$ cat config.mk
export PLATFORM = ihp-sg13g2
export DESIGN_NAME = alu_cmd_issuer
export DESIGN_NICKNAME = d
export VERILOG_FILES = /design/src/rtl/alu_cmd_issuer.sv
export SDC_FILE = /design/constraint.sdc
export NUM_CORES = 1
export LEC_CHECK = 0
export ABC_AREA = 1
export BUFFER_PORTS_ARGS = -buffer_cell sg13g2_buf_2
export CAP_MARGIN = 20
export CORE_MARGIN = 20
export CORE_UTILIZATION = 53
export DETAILED_ROUTE_END_ITERATION = 8
export GPL_ROUTABILITY_DRIVEN = 0
export GPL_TIMING_DRIVEN = 1
export PLACE_DENSITY = 0.89
export REMOVE_ABC_BUFFERS = 1
export SLEW_MARGIN = 20
export SYNTH_ARGS = -nofsm -noshare
export SYNTH_HDL_FRONTEND = slang
export SYNTH_SLANG_ARGS = --single-unit
$ cat constraint.sdc
create_clock -name i_clk -period 1.6 [get_ports i_clk]
set_clock_uncertainty 0.15 [all_clocks]
set_input_delay 0.16 -clock i_clk [delete_from_list [all_inputs] [get_ports i_clk]]
set_output_delay 0.16 -clock i_clk [all_outputs]
set_load 0.02 [all_outputs]
$ cat src/rtl/alu_cmd_issuer.sv
// -----------------------------------------------------------------------------
// alu_cmd_issuer
//
// Issue-side initiator for the 36-bit ALU. Accepts one operation command at a
// time over a valid/ready channel, presents its operands and opcode to the ALU
// for a single EXEC cycle, samples the ALU's combinational result and returns
// it with the command tag over a valid/ready response channel. It also owns
// the architectural Z/N flags. Only SUBS updates them, and they are derived
// from the sampled result rather than from the ALU's own flag outputs.
//
// Ports
//   i_clk, i_rst          clock, synchronous active-high reset
//   i_cmd_valid/o_cmd_ready, i_cmd_op/a/b/tag   command channel
//   o_alu_a/b/op          registered ALU operand/control inputs
//   i_alu_result          ALU combinational result
//   o_rsp_valid/i_rsp_ready, o_rsp_result/tag/err   response channel
//   o_flag_z, o_flag_n    architectural zero / negative flags
//   o_busy                high whenever the issuer is not idle
// -----------------------------------------------------------------------------
`ifndef ALU_ADD
`define ALU_ADD  3'd0
`endif
`ifndef ALU_SUB
`define ALU_SUB  3'd1
`endif
`ifndef ALU_SUBS
`define ALU_SUBS 3'd2
`endif
`ifndef ALU_AND
`define ALU_AND  3'd3
`endif
`ifndef ALU_OR
`define ALU_OR   3'd4
`endif

module alu_cmd_issuer #(
    parameter int DATA_WIDTH   = 36,
    parameter int ALU_OP_WIDTH = 3,
    parameter int TAG_WIDTH    = 4
) (
    input  logic                    i_clk,
    input  logic                    i_rst,
    input  logic                    i_cmd_valid,
    output logic                    o_cmd_ready,
    input  logic [ALU_OP_WIDTH-1:0] i_cmd_op,
    input  logic [DATA_WIDTH-1:0]   i_cmd_a,
    input  logic [DATA_WIDTH-1:0]   i_cmd_b,
    input  logic [TAG_WIDTH-1:0]    i_cmd_tag,
    output logic [DATA_WIDTH-1:0]   o_alu_a,
    output logic [DATA_WIDTH-1:0]   o_alu_b,
    output logic [ALU_OP_WIDTH-1:0] o_alu_op,
    input  logic [DATA_WIDTH-1:0]   i_alu_result,
    output logic                    o_rsp_valid,
    input  logic                    i_rsp_ready,
    output logic [DATA_WIDTH-1:0]   o_rsp_result,
    output logic [TAG_WIDTH-1:0]    o_rsp_tag,
    output logic                    o_rsp_err,
    output logic                    o_flag_z,
    output logic                    o_flag_n,
    output logic                    o_busy
);

    localparam logic [ALU_OP_WIDTH-1:0] LP_OP_ADD  = `ALU_ADD;
    localparam logic [ALU_OP_WIDTH-1:0] LP_OP_SUB  = `ALU_SUB;
    localparam logic [ALU_OP_WIDTH-1:0] LP_OP_SUBS = `ALU_SUBS;
    localparam logic [ALU_OP_WIDTH-1:0] LP_OP_AND  = `ALU_AND;
    localparam logic [ALU_OP_WIDTH-1:0] LP_OP_OR   = `ALU_OR;

    typedef enum logic [1:0] {
        ST_IDLE = 2'd0,
        ST_EXEC = 2'd1,
        ST_RESP = 2'd2
    } state_t;

    // Only the five ALU encodings may ever reach the ALU.
    function automatic logic op_is_legal(input logic [ALU_OP_WIDTH-1:0] op);
        logic legal;
        case (op)
            LP_OP_ADD, LP_OP_SUB, LP_OP_SUBS, LP_OP_AND, LP_OP_OR: legal = 1'b1;
            default:                                             legal = 1'b0;
        endcase
        return legal;
    endfunction

    state_t                  r_state;
    state_t                  w_state_base;
    state_t                  w_state_nxt;
    logic                    w_cmd_ready;
    logic                    w_accept;
    logic                    w_legal;

    logic [DATA_WIDTH-1:0]   r_alu_a;
    logic [DATA_WIDTH-1:0]   r_alu_b;
    logic [ALU_OP_WIDTH-1:0] r_alu_op;
    logic                    r_rsp_valid;
    logic [DATA_WIDTH-1:0]   r_rsp_result;
    logic [TAG_WIDTH-1:0]    r_rsp_tag;
    logic                    r_rsp_err;
    logic                    r_flag_z;
    logic                    r_flag_n;
    logic                    r_busy;

    // Next-state and command-ready decode for the issue FSM.
    always_comb begin
        w_state_base = r_state;
        w_cmd_ready  = 1'b0;
        case (r_state)
            ST_IDLE: begin
                w_cmd_ready  = 1'b1;
                w_state_base = ST_IDLE;
            end
            ST_EXEC: begin
                w_cmd_ready  = 1'b0;
                w_state_base = ST_RESP;
            end
            ST_RESP: begin
                // A new command may only enter while the held response drains.
                w_cmd_ready  = i_rsp_ready;
                w_state_base = i_rsp_ready ? ST_IDLE : ST_RESP;
            end
            default: begin
                w_cmd_ready  = 1'b0;
                w_state_base = ST_IDLE;
            end
        endcase
        w_legal     = op_is_legal(i_cmd_op);
        w_accept    = i_cmd_valid & w_cmd_ready;
        // Illegal ops skip EXEC and answer directly with an error response.
        w_state_nxt = w_accept ? (w_legal ? ST_EXEC : ST_RESP) : w_state_base;
    end

    // State register plus datapath, response and flag registers.
    always_ff @(posedge i_clk) begin
        if (i_rst) begin
            r_state      <= ST_IDLE;
            r_alu_a      <= {DATA_WIDTH{1'b0}};
            r_alu_b      <= {DATA_WIDTH{1'b0}};
            r_alu_op     <= {ALU_OP_WIDTH{1'b0}};
            r_rsp_valid  <= 1'b0;
            r_rsp_result <= {DATA_WIDTH{1'b0}};
            r_rsp_tag    <= {TAG_WIDTH{1'b0}};
            r_rsp_err    <= 1'b0;
            r_flag_z     <= 1'b0;
            r_flag_n     <= 1'b0;
            r_busy       <= 1'b0;
        end else begin
            r_state     <= w_state_nxt;
            r_rsp_valid <= (w_state_nxt == ST_RESP);
            r_busy      <= (w_state_nxt != ST_IDLE);
            if (w_accept && w_legal) begin
                // ALU inputs only move on a legal accept and hold otherwise.
                r_alu_a   <= i_cmd_a;
                r_alu_b   <= i_cmd_b;
                r_alu_op  <= i_cmd_op;
                r_rsp_tag <= i_cmd_tag;
            end else if (w_accept) begin
                r_rsp_result <= {DATA_WIDTH{1'b0}};
                r_rsp_err    <= 1'b1;
                r_rsp_tag    <= i_cmd_tag;
            end else if (r_state == ST_EXEC) begin
                r_rsp_result <= i_alu_result;
                r_rsp_err    <= 1'b0;
                if (r_alu_op == LP_OP_SUBS) begin
                    r_flag_z <= (i_alu_result == {DATA_WIDTH{1'b0}});
                    r_flag_n <= i_alu_result[DATA_WIDTH-1];
                end
            end
        end
    end

    // No command is taken while reset is being applied.
    assign o_cmd_ready  = w_cmd_ready & ~i_rst;
    assign o_alu_a      = r_alu_a;
    assign o_alu_b      = r_alu_b;
    assign o_alu_op     = r_alu_op;
    assign o_rsp_valid  = r_rsp_valid;
    assign o_rsp_result = r_rsp_result;
    assign o_rsp_tag    = r_rsp_tag;
    assign o_rsp_err    = r_rsp_err;
    assign o_flag_z     = r_flag_z;
    assign o_flag_n     = r_flag_n;
    assign o_busy       = r_busy;

endmodule

Yosys cells after proc, flatten, opt, wreduce, memory -nomap -nowiden
Index checks and enable logic that the tools add are counted.
- memories kept: 0
- register bits after elaboration: 122
- RAM bits: 0
- output and inout port bits: 121
- latch bits: 0
- bits of input ports: 119
- ROM bits: 0
- divide/modulo/power cells: 0
- $add $sub $neg: 0
- order comparisons: 0
- shift-type cells: 0
- bitwise logic cells: 5
- mux-type cells: 12
- reduce and logical (&&, ||, !) cells: 10
- multiply operators: 0
- equal/unequal tests: 8
- operator list (cell ; number):
    2-to-1 mux 36 bit ; 2
    zero test 36 bit ; 1
    equality test 3 x 2 -> 1 bit (second input constant) ; 3
    2-to-1 mux 4 bit ; 2
    2-to-1 mux 2 bit ; 3
    nonzero test 2 bit ; 3
    OR reduction 5 bit ; 1
    equality test 2 bit (second input constant) ; 2
    one-hot mux 2 bit (2 select lines) ; 1
    AND reduction 4 bit ; 1
    equality test 3 x 1 -> 1 bit (second input constant) ; 1
    equality test 3 bit (second input constant) ; 1
    zero test 3 bit ; 1
    2-to-1 mux 1 bit ; 3
    NOT 1 bit ; 3
    bitwise AND 1 bit ; 2
    equality test 2 x 1 -> 1 bit (second input constant) ; 1
    zero test 2 bit ; 1
    one-hot mux 1 bit (2 select lines) ; 1
    AND reduction 2 bit ; 1
    logical AND 1 bit ; 1

Longest topological paths before layout
- word-level depth: 6
- gate-level depth with buffers: 8
- gate-level depth less buffers: 8

Least setup slack after synthesis
Ideal clock, no wire load.
- path type: register to register
- start point: register r_state[1]
- end point: register r_alu_b[10] (netlist: o_alu_b[10])
- clock period less this slack: 1.135 ns
- setup slack: 0.465 ns
- cell stages (with the launch flop): 9
- library setup time: 0.124 ns
- arrival: 0.862 ns
- required time: 1.326 ns
- cells stage by stage: dfrbpq_1 -> nand2b_1 -> nand3_1 -> nor2b_2 -> buf_8 -> buf_8 -> buf_8 -> o21ai_1 -> a21oi_1
- longest elaborated chain between the ends: 4
- elaborated cells between the ends (all ways): 5
- ends and longest elaborated chain (what ; line ; RTL):
    start, declared ; 85 ; state_t r_state;
    start signal, assigned ; 147 ; r_state <= w_state_nxt;
    equality test 2 bit or zero test 2 bit (tied branches) ; 107 ; case (r_state)
    one-hot mux 1 bit (2 select lines) * ; 107 ;
    bitwise AND 1 bit * ; 127 ; w_accept = i_cmd_valid & w_cmd_ready;
    logical AND 1 bit * ; 150 ; if (w_accept && w_legal) begin
    end signal, assigned ; 137 ; r_alu_b <= {DATA_WIDTH{1'b0}};
    end signal, assigned ; 153 ; r_alu_b <= i_cmd_b;
    end, declared ; 93 ; logic [DATA_WIDTH-1:0] r_alu_b;
Every way passes the cells marked *; elsewhere a longest branch is shown, timed or not.
A chain may end at the register's enable or synchronous reset.

Worst setup path after layout
- start point: register r_state[1]
- end point: register r_alu_a[27] (netlist: o_alu_a[27])
- longest elaborated chain between the ends: 4
- elaborated cells between the ends (all ways): 5
- ends and longest elaborated chain (what ; line ; RTL):
    equality test 2 bit or zero test 2 bit (tied branches) ; 107 ;
    one-hot mux 1 bit (2 select lines) * ; 107 ;
    bitwise AND 1 bit * ; 127 ;
    logical AND 1 bit * ; 150 ;
    end signal, assigned ; 136 ; r_alu_a <= {DATA_WIDTH{1'b0}};
    end signal, assigned ; 152 ; r_alu_a <= i_cmd_a;
    end, declared ; 92 ; logic [DATA_WIDTH-1:0] r_alu_a;
Marked as above.

==> results.toml <==
[timing]
worst_pin_slew_ps = 333
finalMaxSlewViolations = 0
relSlewSlack_pct = 86.7
hold_ws_ps = 130
max_freq_ghz = 0.637
drv_fanout = 1
min_period_over_period_pct = 98.1
finalSetupViolations = 0
fin_crit_ps = 1570
finalHoldViolCount = 0

[outcome]
status = "finished with violations"
violations = "fanout limit"

[synth]
yosysSeqAreaShare_pct = 61.5
synth.largest_area_cell = "dfrbpq_1"
yosysMostFrequentCell = "dfrbpq_1"
yosys_warnings = 1
ys_types = 20
ys.flop_type = "dfrbpq_1"
ys_ff_latch = 121
avgSynthCellArea_um2 = 17.0
syn_area_um2 = 9640
post-synth-top-area-fraction_pct = 61.5
syn_inst = 568
synthTopCellsByCount = "121 x dfrbpq_1, 120 x a21oi_1, 85 x inv_1"
synthTopCellsByArea = "dfrbpq_1 62%, a21oi_1 11%, o21ai_1 7.8%"

[die]
initial_utilization_pct = 55.8
nWellTaps = 0
die_x_um = 175
core_area_um2 = 17300
dieArea_um2 = 30600
io_pins = 240
die_h_um = 175
row_count = 34

[setup_path]
end_kind = "flop"
reg2reg_depth = 9
cp_data_required_time_ps = 1740
reg2reg_from = "r_state[1]"
crit_fanout = 8
arrival_ps = 1710
critPathKind = "reg -> reg"
r2r_slack_ps = 30
cp-start-kind = "flop"
timing.rr.end = "o_alu_a[27]"

[grt]
grt_antenna_before_repair = 0
gr-total-overflow = 0
grt_max_degree = 17
first_global_vias = 6338
track_usage_pct = 15.4
grt_pass1_wl_um = 51500

[pwr]
combPwrFrac_pct = 13.0
p_sw_w = 0.00168
clkPwrFrac_pct = 31.4
ir_drop_mv = 5.53
leakagePower_nw = 276
switching_share_pct = 21.1
p_int_w = 0.00628
pwr_density_cell_nw_per_um2 = 511
seq_power_share_pct = 55.6

[clocking]
cts_tree = "built"
clock_path_buffers = 3
clk_latency_ps = 420
clk_pin_slew_ps = 40
ctsHtreeMaxLevel = 5
cts.sinks = 121
cts_inserted_buffers = 49
cts_root_buf = "buf_4"

[job]
maxCapViolations = 0

[routing]
dr_total_vias = 6838
wl_um = 37800
via_per_inst = 6.06
firstDrtPassIters = 5
ant_nets = 0
drtIter0Drc = 716
drc = 0
routedWlPerCell_um = 33.5

[finish]
instances_no_fill = 1129
num-nets-final = 1243
finish.utilization_pct = 90.1
antenna_cells = 0
area_growth_pct = 61.5
drive_above_1_share_pct = 27.5

[worst_hold_path]
holdPathEnd = "o_alu_b[31]"
hold_depth = 4
hp-class = "in -> reg"
hold_start = "i_cmd_b[31]"

[placed_design]
place_inst = 951
hpwl_um = 19400
port_buffers = 239
## sequential cells by signal, indices dropped and copies added (netlist names)
register / flops
o_rsp_err: 1
o_busy: 1
o_rsp_result: 36
o_flag_n: 1
o_alu_a: 36
o_alu_op: 3
o_flag_z: 1
r_state: 2
o_alu_b: 36
o_rsp_tag: 4
## logic make-up after synthesis
group | Yosys count | synth area share [%]
other cells | 1 | 0.0753
buf+inv | 125 | 10.1
flops | 121 | 61.5
compound gates | 203 | 19.1
simple gates | 118 | 9.19
## layer usage
metal	vias to the layer above	track usage, %	wire [µm]	share of wire (%)
Metal1	2918	-	-	-
Metal2	3237	40.4	17400	46
Metal3	658	21.6	15000	40
Metal4	25	2.31	5230	14
Metal5	-	0	200	0.53
## layout make-up
class | instances | area [µm²]
inverter | 86 | 472
clock buffer | 49 | 856
timing repair buffer | 424 | 4670
fill | 423 | 1700
tie | 121 | 878
clock inverter | 7 | 38.1
sequential | 121 | 5930
multi-input combinational | 321 | 2730
## repair_timing
| item | CTS | global route |
|---|---|---|
| resized for setup | 0 | 13 |
| hold endpoints to repair | 120 | 0 |
| setup endpoints to repair | 0 | 7 |
| setup buffers | 0 | 1 |
| hold buffers | 121 | 0 |
## power groups by stage
| stage | logic (W) | registers [W] | clock network (W) |
|---|---|---|---|
| detailed placement | 0.000720 | 0.00445 | 0 |
| finish | 0.00103 | 0.00443 | 0.00250 |
| floorplan | 0.000238 | 0.00454 | 0 |
| CTS | 0.000917 | 0.00441 | 0.00241 |
| global route | 0.00109 | 0.00443 | 0.00264 |
| global placement | 0.000703 | 0.00444 | 0 |
## cells in the final DEF (no fill, tap or decap), drive strengths merged
cell type,instances
nand3b,1
nand4,1
a21oi,120
nor2b,3
dfrbpq,121
o21ai,83
dlygate4sd3,121
inv,93
nand2,81
and2,1
nand2b,2
tiehi,121
buf,352
nor2,28
nand3,1
## critical path, stage by stage (launching register included)
cell      delay (ps)
dfrbpq_1         210
nand2b_1          70
nand3_1          160
buf_1            120
nor2b_2           80
buf_8            110
buf_1            140
buf_1            190
o21ai_1          110
a21oi_1          120
## metrics by stage
| step | instance area [µm²] | worst slack [ps] | setup TNS, ps | total power (W) |
|---|---|---|---|---|
| after floorplan | 10000 | -1180 | -105280 | 0.00478 |
| after global placement | 12700 | 231 | 0 | 0.00515 |
| after detailed placement | 12700 | 166 | 0 | 0.00517 |
| after CTS | 15500 | 73.7 | 0 | 0.00773 |
| after global routing | 15600 | -52.3 | -256 | 0.00816 |
| final | 15600 | 30.9 | 0 | 0.00796 |
## how the worst max path moves through the flow
stage                 from          endpoint  slack [ps]  cells after the start
6_report        r_state[1]       o_alu_a[27]          30                      9
2_1_floorplan   r_state[1]       o_alu_op[2]       -1180                      5
5_1_grt         r_state[1]       o_alu_a[27]         -50                      9
3_3_place_gp   i_rsp_ready  o_rsp_result[29]         230                      8
4_1_cts         r_state[1]      o_rsp_tag[3]          70                      7
3_5_place_dp   i_rsp_ready  o_rsp_result[22]         170                      8
Power figures use the tool's default switching activity.
